**src/rtl/ft245_fifo_responder_pkg.sv**
```systemverilog
// ft245_fifo_responder_pkg: shared FSM encodings, strobe idle level and default FIFO depth
package ft245_fifo_responder_pkg;
    localparam int         DEFAULT_DEPTH_LOG2 = 4;
    localparam logic       STROBE_IDLE        = 1'b1;
    localparam logic [1:0] R_IDLE             = 2'd0;
    localparam logic [1:0] R_DRIVE            = 2'd1;
    localparam logic [1:0] R_POP              = 2'd2;
    localparam logic [0:0] W_IDLE             = 1'b0;
    localparam logic [0:0] W_CAPTURE          = 1'b1;
endpackage

```
**src/rtl/ft245_fifo_responder_if.sv**
```systemverilog
// ft245_fifo_responder_if: FT245 pin bus plus host-side byte streams of the FTDI-side responder
interface ft245_fifo_responder_if;
    logic       ft_rd_n;
    logic       ft_wr_n;
    logic [7:0] ft_data_i;
    logic [7:0] ft_data_o;
    logic       ft_data_oe;
    logic       ft_rxf_n;
    logic       ft_txe_n;
    logic [7:0] h_rx_data;
    logic       h_rx_valid;
    logic       h_rx_ready;
    logic [7:0] h_tx_data;
    logic       h_tx_valid;
    logic       h_tx_ready;
    logic       err_underrun;
    logic       err_overflow;
    modport master (
        output ft_rd_n, ft_wr_n, ft_data_i, h_rx_data, h_rx_valid, h_tx_ready,
        input  ft_data_o, ft_data_oe, ft_rxf_n, ft_txe_n, h_rx_ready, h_tx_data, h_tx_valid,
               err_underrun, err_overflow
    );
    modport slave (
        input  ft_rd_n, ft_wr_n, ft_data_i, h_rx_data, h_rx_valid, h_tx_ready,
        output ft_data_o, ft_data_oe, ft_rxf_n, ft_txe_n, h_rx_ready, h_tx_data, h_tx_valid,
               err_underrun, err_overflow
    );
endinterface

```
**src/rtl/ft245_sync_fifo.sv**
```systemverilog
// ft245_sync_fifo: byte FIFO, first-word fall-through, extra pointer bit separates full from empty
module ft245_sync_fifo
    import ft245_fifo_responder_pkg::*;
#(
    parameter int DEPTH_LOG2 = DEFAULT_DEPTH_LOG2
) (
    input  logic       clk,
    input  logic       rst_n,
    input  logic       push,
    input  logic [7:0] wdata,
    input  logic       pop,
    output logic [7:0] rdata,
    output logic       full,
    output logic       empty
);
    logic [DEPTH_LOG2:0] wptr_q, wptr_d, rptr_q, rptr_d;
    logic [7:0]          mem_q [2**DEPTH_LOG2];
    logic                push_ok, pop_ok;

    // status and pointer advance; a pop frees the slot a same-cycle push needs when full
    always_comb begin
        empty   = wptr_q == rptr_q;
        full    = (wptr_q[DEPTH_LOG2] != rptr_q[DEPTH_LOG2]) &&
                  (wptr_q[DEPTH_LOG2-1:0] == rptr_q[DEPTH_LOG2-1:0]);
        pop_ok  = pop & ~empty;
        push_ok = push & (~full | pop_ok);
        wptr_d  = wptr_q + {{DEPTH_LOG2{1'b0}}, push_ok};
        rptr_d  = rptr_q + {{DEPTH_LOG2{1'b0}}, pop_ok};
        rdata   = mem_q[rptr_q[DEPTH_LOG2-1:0]];
    end

    // pointer registers, cleared by reset so contents are discarded
    always_ff @(posedge clk or negedge rst_n) begin
        if (!rst_n) begin
            wptr_q <= '0;
            rptr_q <= '0;
        end else begin
            wptr_q <= wptr_d;
            rptr_q <= rptr_d;
        end
    end

    // storage array, written only on accepted pushes
    always_ff @(posedge clk) begin
        if (push_ok) mem_q[wptr_q[DEPTH_LOG2-1:0]] <= wdata;
    end
endmodule

```
**src/rtl/ft245_fifo_responder.sv**
```systemverilog
// ft245_fifo_responder: FTDI-side peer of the CPLD FT245 master; RX/TX byte FIFOs behind RD#/WR#.
// Define FT245_LOOPBACK_EN to route captured CPLD writes back into the RX FIFO.
module ft245_fifo_responder
    import ft245_fifo_responder_pkg::*;
#(
    parameter int DEPTH_LOG2  = DEFAULT_DEPTH_LOG2,
    parameter int SYNC_STAGES = 2
) (
    input logic                   clk,
    input logic                   rst_n,
    ft245_fifo_responder_if.slave bus
);
    logic [SYNC_STAGES-1:0] rd_sync_q, rd_sync_d, wr_sync_q, wr_sync_d, fill_q, fill_d;
    logic                   rd_prev_q, rd_prev_d, wr_prev_q, wr_prev_d;
    logic                   rd_arm_q, rd_arm_d, wr_arm_q, wr_arm_d, init_q, init_d;
    logic                   rd_s, wr_s, chain_ok, rd_fall, rd_rise, wr_fall;
    logic [1:0]             rstate_q, rstate_d;
    logic [0:0]             wstate_q, wstate_d;
    logic                   oe_q, oe_d, rxf_q, rxf_d, txe_q, txe_d, und_q, und_d, ovf_q, ovf_d;
    logic [7:0]             dout_q, dout_d;
    logic                   cap, h_rx_ready_c;
    logic                   rx_push, rx_pop, rx_full, rx_empty;
    logic                   tx_push, tx_pop, tx_full, tx_empty;
    logic [7:0]             rx_wdata, rx_rdata, tx_wdata, tx_rdata;

    // strobe synchronizers; edges are armed only after the real pin level has been seen high since reset
    always_comb begin
        rd_sync_d = {rd_sync_q[SYNC_STAGES-2:0], bus.ft_rd_n};
        wr_sync_d = {wr_sync_q[SYNC_STAGES-2:0], bus.ft_wr_n};
        fill_d    = {fill_q[SYNC_STAGES-2:0], 1'b1};
        chain_ok  = fill_q[SYNC_STAGES-1];
        rd_s      = rd_sync_q[SYNC_STAGES-1];
        wr_s      = wr_sync_q[SYNC_STAGES-1];
        rd_prev_d = rd_s;
        wr_prev_d = wr_s;
        rd_arm_d  = rd_arm_q | (chain_ok & rd_s);
        wr_arm_d  = wr_arm_q | (chain_ok & wr_s);
        rd_fall   = rd_arm_q & rd_prev_q & ~rd_s;
        rd_rise   = ~rd_prev_q & rd_s;
        wr_fall   = wr_arm_q & wr_prev_q & ~wr_s;
        init_d    = 1'b1;
    end

    // read FSM: snapshot RX head on the falling strobe, pop once the strobe is released
    always_comb begin
        rstate_d = rstate_q;
        oe_d     = oe_q;
        dout_d   = dout_q;
        und_d    = und_q;
        rx_pop   = 1'b0;
        case (rstate_q)
            R_IDLE: if (rd_fall) begin
                rstate_d = R_DRIVE;
                oe_d     = 1'b1;
                dout_d   = rx_empty ? 8'h00 : rx_rdata;
            end
            R_DRIVE: if (rd_rise) begin
                rstate_d = R_POP;
                oe_d     = 1'b0;
            end
            R_POP: begin
                rstate_d = R_IDLE;
                rx_pop   = ~rx_empty;
                und_d    = und_q | rx_empty;
            end
            default: begin
                rstate_d = R_IDLE;
                oe_d     = 1'b0;
            end
        endcase
    end

    // write FSM and FIFO steering; one capture per falling write strobe
    always_comb begin
        wstate_d = (wstate_q == W_IDLE && wr_fall) ? W_CAPTURE : W_IDLE;
        cap      = wstate_q == W_CAPTURE;
`ifdef FT245_LOOPBACK_EN
        h_rx_ready_c = init_q & ~rx_full & ~cap;
        rx_push      = cap | (bus.h_rx_valid & h_rx_ready_c);
        rx_wdata     = cap ? bus.ft_data_i : bus.h_rx_data;
        tx_push      = 1'b0;
        tx_wdata     = 8'h00;
        tx_pop       = 1'b0;
        ovf_d        = ovf_q | (cap & rx_full & ~rx_pop);
        txe_d        = rx_full;
`else
        h_rx_ready_c = init_q & ~rx_full;
        rx_push      = bus.h_rx_valid & h_rx_ready_c;
        rx_wdata     = bus.h_rx_data;
        tx_push      = cap;
        tx_wdata     = bus.ft_data_i;
        tx_pop       = bus.h_tx_ready & ~tx_empty;
        ovf_d        = ovf_q | (cap & tx_full & ~tx_pop);
        txe_d        = tx_full;
`endif
        rxf_d = rx_empty;
    end

    // drive the interface outputs
    always_comb begin
        bus.ft_data_o    = dout_q;
        bus.ft_data_oe   = oe_q;
        bus.ft_rxf_n     = rxf_q;
        bus.ft_txe_n     = txe_q;
        bus.h_rx_ready   = h_rx_ready_c;
        bus.err_underrun = und_q;
        bus.err_overflow = ovf_q;
`ifdef FT245_LOOPBACK_EN
        bus.h_tx_valid   = 1'b0;
        bus.h_tx_data    = 8'h00;
`else
        bus.h_tx_valid   = ~tx_empty;
        bus.h_tx_data    = tx_empty ? 8'h00 : tx_rdata;
`endif
    end

    // state registers with asynchronous reset
    always_ff @(posedge clk or negedge rst_n) begin
        if (!rst_n) begin
            rd_sync_q <= {SYNC_STAGES{STROBE_IDLE}};
            wr_sync_q <= {SYNC_STAGES{STROBE_IDLE}};
            fill_q    <= '0;
            rd_prev_q <= STROBE_IDLE;
            wr_prev_q <= STROBE_IDLE;
            rd_arm_q  <= 1'b0;
            wr_arm_q  <= 1'b0;
            init_q    <= 1'b0;
            rstate_q  <= R_IDLE;
            wstate_q  <= W_IDLE;
            oe_q      <= 1'b0;
            dout_q    <= 8'h00;
            rxf_q     <= 1'b1;
            txe_q     <= 1'b1;
            und_q     <= 1'b0;
            ovf_q     <= 1'b0;
        end else begin
            rd_sync_q <= rd_sync_d;
            wr_sync_q <= wr_sync_d;
            fill_q    <= fill_d;
            rd_prev_q <= rd_prev_d;
            wr_prev_q <= wr_prev_d;
            rd_arm_q  <= rd_arm_d;
            wr_arm_q  <= wr_arm_d;
            init_q    <= init_d;
            rstate_q  <= rstate_d;
            wstate_q  <= wstate_d;
            oe_q      <= oe_d;
            dout_q    <= dout_d;
            rxf_q     <= rxf_d;
            txe_q     <= txe_d;
            und_q     <= und_d;
            ovf_q     <= ovf_d;
        end
    end

    ft245_sync_fifo #(.DEPTH_LOG2(DEPTH_LOG2)) u_rx (
        .clk(clk), .rst_n(rst_n), .push(rx_push), .wdata(rx_wdata), .pop(rx_pop),
        .rdata(rx_rdata), .full(rx_full), .empty(rx_empty)
    );

    ft245_sync_fifo #(.DEPTH_LOG2(DEPTH_LOG2)) u_tx (
        .clk(clk), .rst_n(rst_n), .push(tx_push), .wdata(tx_wdata), .pop(tx_pop),
        .rdata(tx_rdata), .full(tx_full), .empty(tx_empty)
    );
endmodule

```
**src/flat_wrapper.sv**
```systemverilog
// flat-port wrapper written by rule: the top's interface ports become plain ports
module ft245_fifo_responder_flat import ft245_fifo_responder_pkg::*;
#(
    parameter int DEPTH_LOG2  = DEFAULT_DEPTH_LOG2,
    parameter int SYNC_STAGES = 2
)
  (clk, rst_n, bus_ft_rd_n, bus_ft_wr_n, bus_ft_data_i, bus_h_rx_data, bus_h_rx_valid, bus_h_tx_ready, bus_ft_data_o, bus_ft_data_oe, bus_ft_rxf_n, bus_ft_txe_n, bus_h_rx_ready, bus_h_tx_data, bus_h_tx_valid, bus_err_underrun, bus_err_overflow);
  ft245_fifo_responder_if bus_i ();
  input logic clk;
  input logic rst_n;
  input wire logic [$bits(bus_i.ft_rd_n)-1:0] bus_ft_rd_n;
  input wire logic [$bits(bus_i.ft_wr_n)-1:0] bus_ft_wr_n;
  input wire logic [$bits(bus_i.ft_data_i)-1:0] bus_ft_data_i;
  input wire logic [$bits(bus_i.h_rx_data)-1:0] bus_h_rx_data;
  input wire logic [$bits(bus_i.h_rx_valid)-1:0] bus_h_rx_valid;
  input wire logic [$bits(bus_i.h_tx_ready)-1:0] bus_h_tx_ready;
  output wire logic [$bits(bus_i.ft_data_o)-1:0] bus_ft_data_o;
  output wire logic [$bits(bus_i.ft_data_oe)-1:0] bus_ft_data_oe;
  output wire logic [$bits(bus_i.ft_rxf_n)-1:0] bus_ft_rxf_n;
  output wire logic [$bits(bus_i.ft_txe_n)-1:0] bus_ft_txe_n;
  output wire logic [$bits(bus_i.h_rx_ready)-1:0] bus_h_rx_ready;
  output wire logic [$bits(bus_i.h_tx_data)-1:0] bus_h_tx_data;
  output wire logic [$bits(bus_i.h_tx_valid)-1:0] bus_h_tx_valid;
  output wire logic [$bits(bus_i.err_underrun)-1:0] bus_err_underrun;
  output wire logic [$bits(bus_i.err_overflow)-1:0] bus_err_overflow;
  assign bus_i.ft_rd_n = bus_ft_rd_n;
  assign bus_i.ft_wr_n = bus_ft_wr_n;
  assign bus_i.ft_data_i = bus_ft_data_i;
  assign bus_i.h_rx_data = bus_h_rx_data;
  assign bus_i.h_rx_valid = bus_h_rx_valid;
  assign bus_i.h_tx_ready = bus_h_tx_ready;
  assign bus_ft_data_o = bus_i.ft_data_o;
  assign bus_ft_data_oe = bus_i.ft_data_oe;
  assign bus_ft_rxf_n = bus_i.ft_rxf_n;
  assign bus_ft_txe_n = bus_i.ft_txe_n;
  assign bus_h_rx_ready = bus_i.h_rx_ready;
  assign bus_h_tx_data = bus_i.h_tx_data;
  assign bus_h_tx_valid = bus_i.h_tx_valid;
  assign bus_err_underrun = bus_i.err_underrun;
  assign bus_err_overflow = bus_i.err_overflow;
  ft245_fifo_responder #(.DEPTH_LOG2(DEPTH_LOG2), .SYNC_STAGES(SYNC_STAGES)) u_core (.clk(clk), .rst_n(rst_n), .bus(bus_i));
endmodule
```
**config.mk**
```make
export PLATFORM = ihp-sg13g2
export DESIGN_NAME = ft245_fifo_responder_flat
export DESIGN_NICKNAME = d
export VERILOG_FILES = /design/src/rtl/ft245_fifo_responder_pkg.sv /design/src/rtl/ft245_fifo_responder_if.sv /design/src/rtl/ft245_sync_fifo.sv /design/src/rtl/ft245_fifo_responder.sv /design/src/flat_wrapper.sv
export SDC_FILE = /design/constraint.sdc
export NUM_CORES = 1
export LEC_CHECK = 0
export ABC_CLOCK_PERIOD_IN_PS = 2800
export BUFFER_PORTS_ARGS = -buffer_cell sg13g2_buf_2
export CAP_MARGIN = 20
export CORE_ASPECT_RATIO = 0.5
export CORE_MARGIN = 25
export CORE_UTILIZATION = 55
export DETAILED_ROUTE_END_ITERATION = 8
export HOLD_SLACK_MARGIN = 0.02
export PLACE_DENSITY = 0.75
export SKIP_CTS_REPAIR_TIMING = 1
export SYNTH_ARGS = -nofsm -noshare
export SYNTH_HDL_FRONTEND = slang
export SYNTH_SLANG_ARGS = --single-unit
export TNS_END_PERCENT = 5
```
**constraint.sdc**
```tcl
create_clock -name clk -period 2.8 [get_ports clk]
set_input_delay 0.14 -clock clk [delete_from_list [all_inputs] [get_ports clk]]
set_output_delay 0.14 -clock clk [all_outputs]
set_load 0.005 [all_outputs]
```
# Word-level counts from Yosys, hierarchy flattened
# Memory sizes are Yosys's and may differ from the RTL's.
# Cells that the tools add are included.
[totals] regBits=47 mem_bits_rw=256 inputBits=22 output_inout_bits=23 elab_cells=89 mem_count=2
[classes] add_sub_neg=4 n_eq_ne=10 muxes=14 n_bitwise=32 reduce_logical=7
[memory_table] memory="u_core.u_rx.mem_q" words=16 word_bits=8 rd=1 rd_ports_with_merged_regs=0 wr=1 line="ft245_sync_fifo.sv:17" text="logic [7:0] mem_q [2**DEPTH_LOG2];"
[memory_table] memory="u_core.u_tx.mem_q" words=16 word_bits=8 rd=1 rd_ports_with_merged_regs=0 wr=1 line="ft245_sync_fifo.sv:17"
[ops] cell="adder 5 x 1 -> 5 bit" n=4
[ops] cell="bitwise AND 1 bit" n=16
[ops] cell="two-way mux 8 bit" n=2
[ops] cell="equality test 5 bit" n=2
[ops] cell="NOT 1 bit" n=10
[ops] cell="equality test 4 bit" n=2
[ops] cell="two-way mux 1 bit" n=8
[ops] cell="OR 1 bit" n=6
[ops] cell="two-way mux 2 bit" n=2
[ops] cell="!= test 2 x 1 -> 1 bit, second input constant" n=2
[ops] cell="case mux 2 bit (2 select lines)" n=1
[ops] cell="AND reduction 2 bit" n=2
[ops] cell="logical AND 1 bit" n=3
[ops] cell="case mux 1 bit (3 select lines)" n=1
[ops] cell="AND reduction 3 bit" n=1
[ops] cell="equality test 2 x 1 -> 1 bit, second input constant" n=1
[ops] cell="equality test 2 bit, second input constant" n=1
[ops] cell="zero test 2 bit" n=1
[ops] cell="!= test 1 bit" n=2

# Depth between registers and ports, before layout
# Gate-level depths: netlist of run 1.
[depth] word_depth=8 mapped_depth=8 ltp_nobuf=4

# Hierarchy
# A second synthesis of run 1 with hierarchy kept.
[unflattened] hier_cells=1080 hier_area_um2=25979.1
[by_module_without_submodules] module="ft245_sync_fifo (u_core.u_rx)" n_inst=1 cells_per_inst=535 area_each_um2=12083.3 seq_area_each_um2=6760.5
[by_module_without_submodules] module="ft245_sync_fifo (u_core.u_tx)" n_inst=1 cells_per_inst=460 area_each_um2=12041.6 seq_area_each_um2=6760.5
[by_module_without_submodules] module="ft245_fifo_responder" n_inst=1 cells_per_inst=85 area_each_um2=1854.3 seq_area_each_um2=1273.7

# Worst setup path after synthesis of run 1
# OpenSTA, ideal clock, no wires.
[synth_timing] path_kind="register -> register" startpoint="reg u_core.u_tx.rptr_q[2]" endpoint="mem u_core.u_tx.mem_q[3][0]" setup_time_ns=0.122 arrival_ns=1.048 path_slack_ns=1.630 path_stages_with_launch=8 n_path_buf=3 cell_sequence="dfrbpq_1 -> buf_16 -> xnor2_1 -> and4_1 -> buf_4 -> a21o_1 -> buf_2 -> mux2_1"
[synth_between] elab_chain_len=8 word_cells_on_any_way=11
[synth_lines] item="start: declaration" line="ft245_sync_fifo.sv:16" text="logic [DEPTH_LOG2:0] wptr_q, wptr_d, rptr_q, rptr_d;"
[synth_lines] item="start signal: assignment" line="ft245_sync_fifo.sv:39" text="rptr_q <= rptr_d;"
[synth_lines] item="equality test 5 bit" line="ft245_sync_fifo.sv:22" text="empty = wptr_q == rptr_q;"
[synth_lines] item="NOT 1 bit" line="ft245_sync_fifo.sv:25, ft245_fifo_responder.sv:92"
[synth_lines] item="bitwise AND 1 bit" line="ft245_fifo_responder.sv:92" text="tx_pop = bus.h_tx_ready & ~tx_empty;"
[synth_lines] item="bitwise AND 1 bit" line="ft245_sync_fifo.sv:25" text="pop_ok = pop & ~empty;"
[synth_lines] item="OR 1 bit *" line="ft245_sync_fifo.sv:26" text="push_ok = push & (~full | pop_ok);"
[synth_lines] item="bitwise AND 1 bit *" line="ft245_sync_fifo.sv:26"
[synth_lines] item="two-way mux 1 bit *" line="ft245_sync_fifo.sv:45" text="if (push_ok) mem_q[wptr_q[DEPTH_LOG2-1:0]] <= wdata;"
[synth_lines] item="two-way mux 1 bit (not written as such) *" line="ft245_sync_fifo.sv:45"
[synth_lines] item="end: declaration" line="ft245_sync_fifo.sv:17"
# Mark *: on every way between the ends. The rest lies on a longest branch, timed or not.

# Worst setup path in the final report of run 1
[layout_timing] startpoint="reg u_core.u_tx.rptr_q[2]" endpoint="out bus_h_tx_data[6]"
[layout_between] elab_chain_len=2 word_cells_on_any_way=3
[layout_lines] item="memory read (16 x 8 bit) or equality test 5 bit (tied branches)"
[layout_lines] item="two-way mux 8 bit *" line="ft245_fifo_responder.sv:113" text="bus.h_tx_data = tx_empty ? 8'h00 : tx_rdata;"
[layout_lines] item="end: declaration" line="flat_wrapper.sv:22" text="output wire logic [$bits(bus_i.h_tx_data)-1:0] bus_h_tx_data;"
# Marked as above.

==> run summary, run 1 <==
run status -> complete, no violations
routability congestion estimate -> 0.4602
Synth top area share -> 56.71%
Root Driver -> buf_16
Seq/Total Area, Yosys -> 56.71%
DRC Markers -> 0
Synth Warn # -> 1
top cell type by total area after synthesis -> dfrbpq_1
relative slew slack -> 72.59%
fin nets -> 1,382
Startpoint Class -> flip-flop
peak supply drop -> 9213 uV
I/O Pins -> 45
Routed WL per cell -> 30.70 um
hold_sp -> bus_h_rx_data[4]
CP arrival -> 1820 ps
final hold vios -> 0
Leakage Power -> 1.253 uW
worst min-delay path class -> primary input to flip-flop
Max Freq -> 0.5096 GHz
kind of critical path -> flip-flop to output pin
pins over their fanout limit -> 0
Worst Max-Slew Pin Slew -> 687.3 ps
Setup Skew -> 4.980 ps
synthesized area -> 26,090 sq um
post-synthesis average cell area -> 25.48 sq um
Max Cap Violations -> 0
P&R area growth vs syn -> 14.85%
Clock transition at path regs -> 20 ps
number of cells on the worst reg-to-reg path -> 5
PwrDens -> 542.9 nW/um^2
critical-path cell list -> buf_1 -> buf_1 -> mux4_1 -> a22oi_1 -> a22oi_1 -> buf_2
Core ar. -> 46,450 sq um
row cnt -> 40
Critical Path Sink Type -> output pin
CTS Buf Count -> 47
Fin Hold WS -> 75.11 ps
Post-Synthesis Cells -> 1,024
number of tapcells -> 0
FF-to-FF Start -> u_core.u_rx.rptr_q[2]
required time worst endpoint -> 2660 ps
final core utilization -> 64.52%
Crit path max-delay family -> buffers and inverters
RSZ-0062 raised after global routing -> false
delay of the slowest cell on the worst path -> 320 ps
post-synth cell types -> 31
total power -> 16,270 uW
antenna fix cells -> 0
Initial Util -> 56.17%
CTS Sinks -> 302
die area -> 73,040 sq um
register bit count reported by yosys -> 302
CTS Buffer Depth -> 3
DR iter-0 viols -> 392
vias -> 8,414
Final TNS setup -> 0 ps
Die Span Y -> 204.0 um
final setup vio count -> 0
DPL Wire Length -> 30,620 um
Area contributors post-synth -> dfrbpq_1, mux2_1, mux4_1, buf_4, buf_1
number of routed nets with antenna violations -> 0
GR Util All Layers -> 7.476%
number of cells on the critical path -> 6
Crit-path slowest cell -> mux4_1
Final Max Tran Viols -> 0
H-tree levels -> 3
first-pass GRT wire length -> 65,070 um
crit-path max FO -> 7
TritonCTS clock tree -> done
fin crit share -> 70.09%
leading cell types by count after synthesis -> dfrbpq_1, mux2_1, mux4_1
final wirelength -> 41,780 um
Clock Latency Late Sink -> 270 ps
initial antenna violation count -> 0
cell with the most instances after synthesis -> dfrbpq_1
gr ovfl total -> 0
r2r setup slk -> 980 ps
worst path bufs/invs -> 3
drt pass-1 iters -> 4
largest net degree at the start of global routing -> 9
Die Width -> 358.0 um
WHS Path Cells -> 2
Final min period -> 1962 ps
share of cells above drive strength 1 -> 6.980%
PortBufs -> 44
vias in the first global route -> 9,173
via/cell ratio -> 6.182
commonest register cell after synthesis -> dfrbpq_1
CP startpoint -> u_core.u_tx.rptr_q[2]
## flip-flops by register name (all words and copies together) (netlist names), 5 cells and up
register	cells
u_core.u_rx.rptr_q	5
u_core.u_tx.wptr_q	5
u_core.bus.ft_data_o	8
u_core.u_tx.rptr_q	5
u_core.u_rx.wptr_q	5
u_core.u_tx.mem_q	128
u_core.u_rx.mem_q	128
## area by class of cell
type / count / area [sq um]
fillers: 2048 / 16480
clock buffers: 49 / 2223
repair buffers: 152 / 1201
clock inverters: 1 / 7.258
tie cells: 257 / 1865
flip-flops and latches: 302 / 14790
multi-input cells: 587 / 9805
inverters: 13 / 70.76
## where the power goes
group,internal [uW],switching (uW),total (uW)
combinational,2170,1480,3650
clock,2550,1260,3810
sequential,8180,635,8810
total,12900,3380,16300
## final timing paths
check,endpoint
worst max register to register,u_core.bus.ft_data_o[2]
worst max-delay path,bus_h_tx_data[6]
worst min-delay path,u_core.u_rx.mem_q[5][4]
min in group asynchronous,u_core.rd_sync_q[0]
worst min register to register,u_core.rd_sync_q[1]
max in group asynchronous,u_core.bus.ft_data_o[6]
## cells in the final DEF, fill, tap and decap left out, types with 3 or more instances in the layout
cell type | synthesis | final
dfrbpq_1 | 302 | 302
tiehi | 1 | 257
mux2_1 | 256 | 256
buf_1 | 57 | 106
mux4_1 | 64 | 64
buf_16 | 1 | 49
o21ai_1 | 44 | 44
buf_2 | 16 | 44
a21oi_1 | 25 | 25
a22oi_1 | 24 | 24
nand2b_1 | 23 | 23
nand2_1 | 21 | 21
xnor2_1 | 20 | 20
nand3_1 | 18 | 18
nor2b_1 | 15 | 15
inv_1 | 13 | 13
nor2_1 | 12 | 12
and4_1 | 11 | 11
xor2_1 | 9 | 9
nor3_1 | 9 | 9
nand4_1 | 8 | 8
a221oi_1 | 8 | 8
and2_1 | 5 | 5
a21o_1 | 4 | 4
or2_1 | 3 | 3
nor4_1 | 3 | 3
## cells by family after synthesis
| family | share of synthesized area (%) |
|---|---|
| DFF | 56.71 |
| other | 0.02782 |
| muxes | 27.15 |
| buffers and inverters | 5.689 |
| AOI/OAI and AO/OA | 4.037 |
| xor gates and xnor gates | 1.613 |
| and+or+nand+nor | 4.778 |
## per-layer routing
layer	track usage, %	up-vias	wire length (um)
Metal3	12.01	126	18220
Metal4	0.02322	0	880
Metal2	18.52	3867	22680
Metal5	0	-	0
Metal1	-	4421	-
## per-stage QoR
| stage | instances | setup WS, ps | instance area [sq um] |
|---|---|---|---|
| finish | 1361 | 837.5 | 29970 |
| global placement | 1309 | 1013 | 27700 |
| detailed placement | 1309 | 990.1 | 27700 |
| global route | 1361 | 707.2 | 29970 |
| floorplan | 1280 | 1630 | 27950 |
| CTS | 1359 | 806.1 | 29930 |
No activity file was read; power rests on OpenSTA's default activity.
==> run 2: changes to the inputs <==
Settings changed: ABC_CLOCK_PERIOD_IN_PS 2800 to 1760, PLACE_DENSITY 0.75 to 0.78.
Clock period 2.8 ns to 1.76 ns, I/O delays scaled along.
==> run 2 against run 1 <==
  * Die area unchanged
  * Hold slack worse by 39 ps
  * Register-to-register slack worse by 800 ps
  * Clock skew about the same
  * Setup slack worse by 720 ps
  * Largest cell class unchanged
==> run summary, run 2 (synthesis results as in run 1) <==
initial antenna violation count -> 0 (unchanged)
final hold vios -> 0 (unchanged)
r2r setup slk -> 180 ps (-800 ps)
row cnt -> 40 (unchanged)
worst min-delay path class -> primary input to async pin
run status -> complete, no violations
CTS Buffer Depth -> 3 (unchanged)
Die Width -> 358.0 um (unchanged)
Worst path most repeated cell -> buf_1
CP arrival -> 1550 ps (-270 ps)
fin nets -> 1,417 (+2.5%)
final wirelength -> 43,710 um (+4.6%)
largest net degree at the start of global routing -> 9 (unchanged)
Crit path max-delay family -> buffers and inverters
delay of the slowest cell on the worst path -> 300 ps (-20 ps)
placed insts -> 1,338 (+2.2%)
Fin Hold WS -> 36.17 ps (-38.94 ps)
Max Freq -> 0.6092 GHz
Leakage Power -> 1.236 uW (-1.3%)
CTS Buf Count -> 47 (unchanged)
Critical Path Sink Type -> output pin
Final min period -> 1641 ps
P&R area growth vs syn -> 16.22%
antenna fix cells -> 0 (unchanged)
Final Max Tran Viols -> 0 (unchanged)
vias -> 8,688 (+3.3%)
required time worst endpoint -> 1670 ps (-990 ps)
total power -> 26,020 uW (+60%)
via/cell ratio -> 6.223 (+0.67%)
PwrDens -> 858.1 nW/um^2 (+58%)
most frequent cells in the layout -> dfrbpq_1, tiehi, mux2_1
drt pass-1 iters -> 4 (unchanged)
kind of critical path -> flip-flop to output pin
DR iter-0 viols -> 471 (+20%)
Setup Skew -> 4.660 ps (-0.3200 ps)
relative slew slack -> 79.57% (+7.0 points)
share of cells above drive strength 1 -> 8.238% (+1.3 points)
CTS Sinks -> 302 (unchanged)
gr ovfl total -> 0 (unchanged)
PortBufs -> 44 (unchanged)
Root Driver -> buf_16
Core ar. -> 46,450 sq um (unchanged)
crit-path max FO -> 8 (+1)
number of tapcells -> 0 (unchanged)
register area -> 14,800 sq um (about the same)
footprint of the multi-input gates -> 9805 sq um (unchanged)
DRC Markers -> 0 (unchanged)
first-pass GRT wire length -> 68,220 um (+4.8%)
Worst Max-Slew Pin Slew -> 512.3 ps (-175.1 ps)
final setup vio count -> 0 (unchanged)
peak supply drop -> 8769 uV (-4.8%)
I/O Pins -> 45 (unchanged)
Crit-path slowest cell -> dfrbpq_1
vias in the first global route -> 9,415 (+2.6%)
Clock Latency Late Sink -> 260 ps (about the same)
fill cell count -> 2,042 (-0.29%)
Initial Util -> 56.17% (unchanged)
critical-path cell list -> xnor2_1 -> and4_1 -> buf_1 -> buf_1 -> a22oi_1 -> buf_2
Max Cap Violations -> 0 (unchanged)
Final TNS setup -> 0 ps (unchanged)
fin crit share -> 93.26%
Startpoint Class -> flip-flop
die area -> 73,040 sq um (unchanged)
worst path bufs/invs -> 3 (unchanged)
commonest non-fill, non-tap cell in the layout -> dfrbpq_1
DPL Wire Length -> 32,340 um (+5.6%)
number of routed nets with antenna violations -> 0 (unchanged)
Post-Layout Cell Count -> 1,396 (+2.6%)
H-tree levels -> 3 (unchanged)
TritonCTS clock tree -> done
routability congestion estimate -> 0.4680 (+1.7%)
Clock transition at path regs -> 20 ps (about the same)
GR Util All Layers -> 7.792% (+0.32 points)
pins over their fanout limit -> 0 (unchanged)
final core utilization -> 65.28% (+0.77 points)
Routed WL per cell -> 31.31 um (+2.0%)
Die Span Y -> 204.0 um (unchanged)
RSZ-0062 raised after global routing -> false
## run 2: cell types whose count changed in the layout (fill, tap and decap cells not counted)
cell | previous run | this run
buf_1 | 106 | 116
buf_4 | 0 | 2
dlygate4sd3_1 | 2 | 8
buf_2 | 44 | 61
dfrbpq_2 | 0 | 1
dfrbpq_1 | 302 | 301
## run 2: cell type report
cell class	count	area share [%]
Clock buffer	49	7.330
Clock inverter	1	0.02393
Inverter	13	0.2334
Multi-Input combinational cell	587	32.34
Sequential cell	302	48.80
Tie cell	257	6.151
Timing Repair Buffer	187	5.128
## run 2: worst paths after layout
kind	from	end	cells after the start
max in group asynchronous	rst_n	u_core.u_rx.wptr_q[2]	3
hold reg to reg	u_core.rd_sync_q[0]	u_core.rd_sync_q[1]	0
setup reg to reg	u_core.u_rx.rptr_q[0]	u_core.u_rx.mem_q[9][4]	6
setup / recovery	u_core.u_tx.rptr_q[3]	bus_h_tx_data[7]	6
hold / removal	rst_n	u_core.wr_prev_q	1
min in group clk	bus_ft_data_i[1]	u_core.u_tx.mem_q[0][1]	2
## run 2: worst register-to-register path, stage delays in order (launching register included)
cell and delay [ps]:
dfrbpq_1 250, xnor2_1 140, nand4_1 260, buf_1 200, o21ai_1 120, buf_1 260, mux2_1 220
## run 2: through the flow
step	worst slack [ps]	area [sq um]
2_1_floorplan	589.9	27950
4_1_cts	-46.82	30180
3_5_place_dp	210.4	27950
3_3_place_gp	262.7	27950
5_1_grt	3.624	30320
6_report	118.6	30320
## run 2: power by group
| group | total (uW) | internal (uW) | switching [uW] |
|---|---|---|---|
| registers | 14100 | 13000 | 1060 |
| clock network | 6070 | 4050 | 2020 |
| logic | 5870 | 3470 | 2400 |
## run 2: metal layers
metal   share of wire (%)  vias up  track usage [%]  routed length, um
Metal5                  0        -         0.009350                  0
Metal4                2.3        0           0.1103               1002
Metal3                 42      166            12.11              18420
Metal2                 56     4026            19.71              24290
Metal1                  -     4496                -                  -
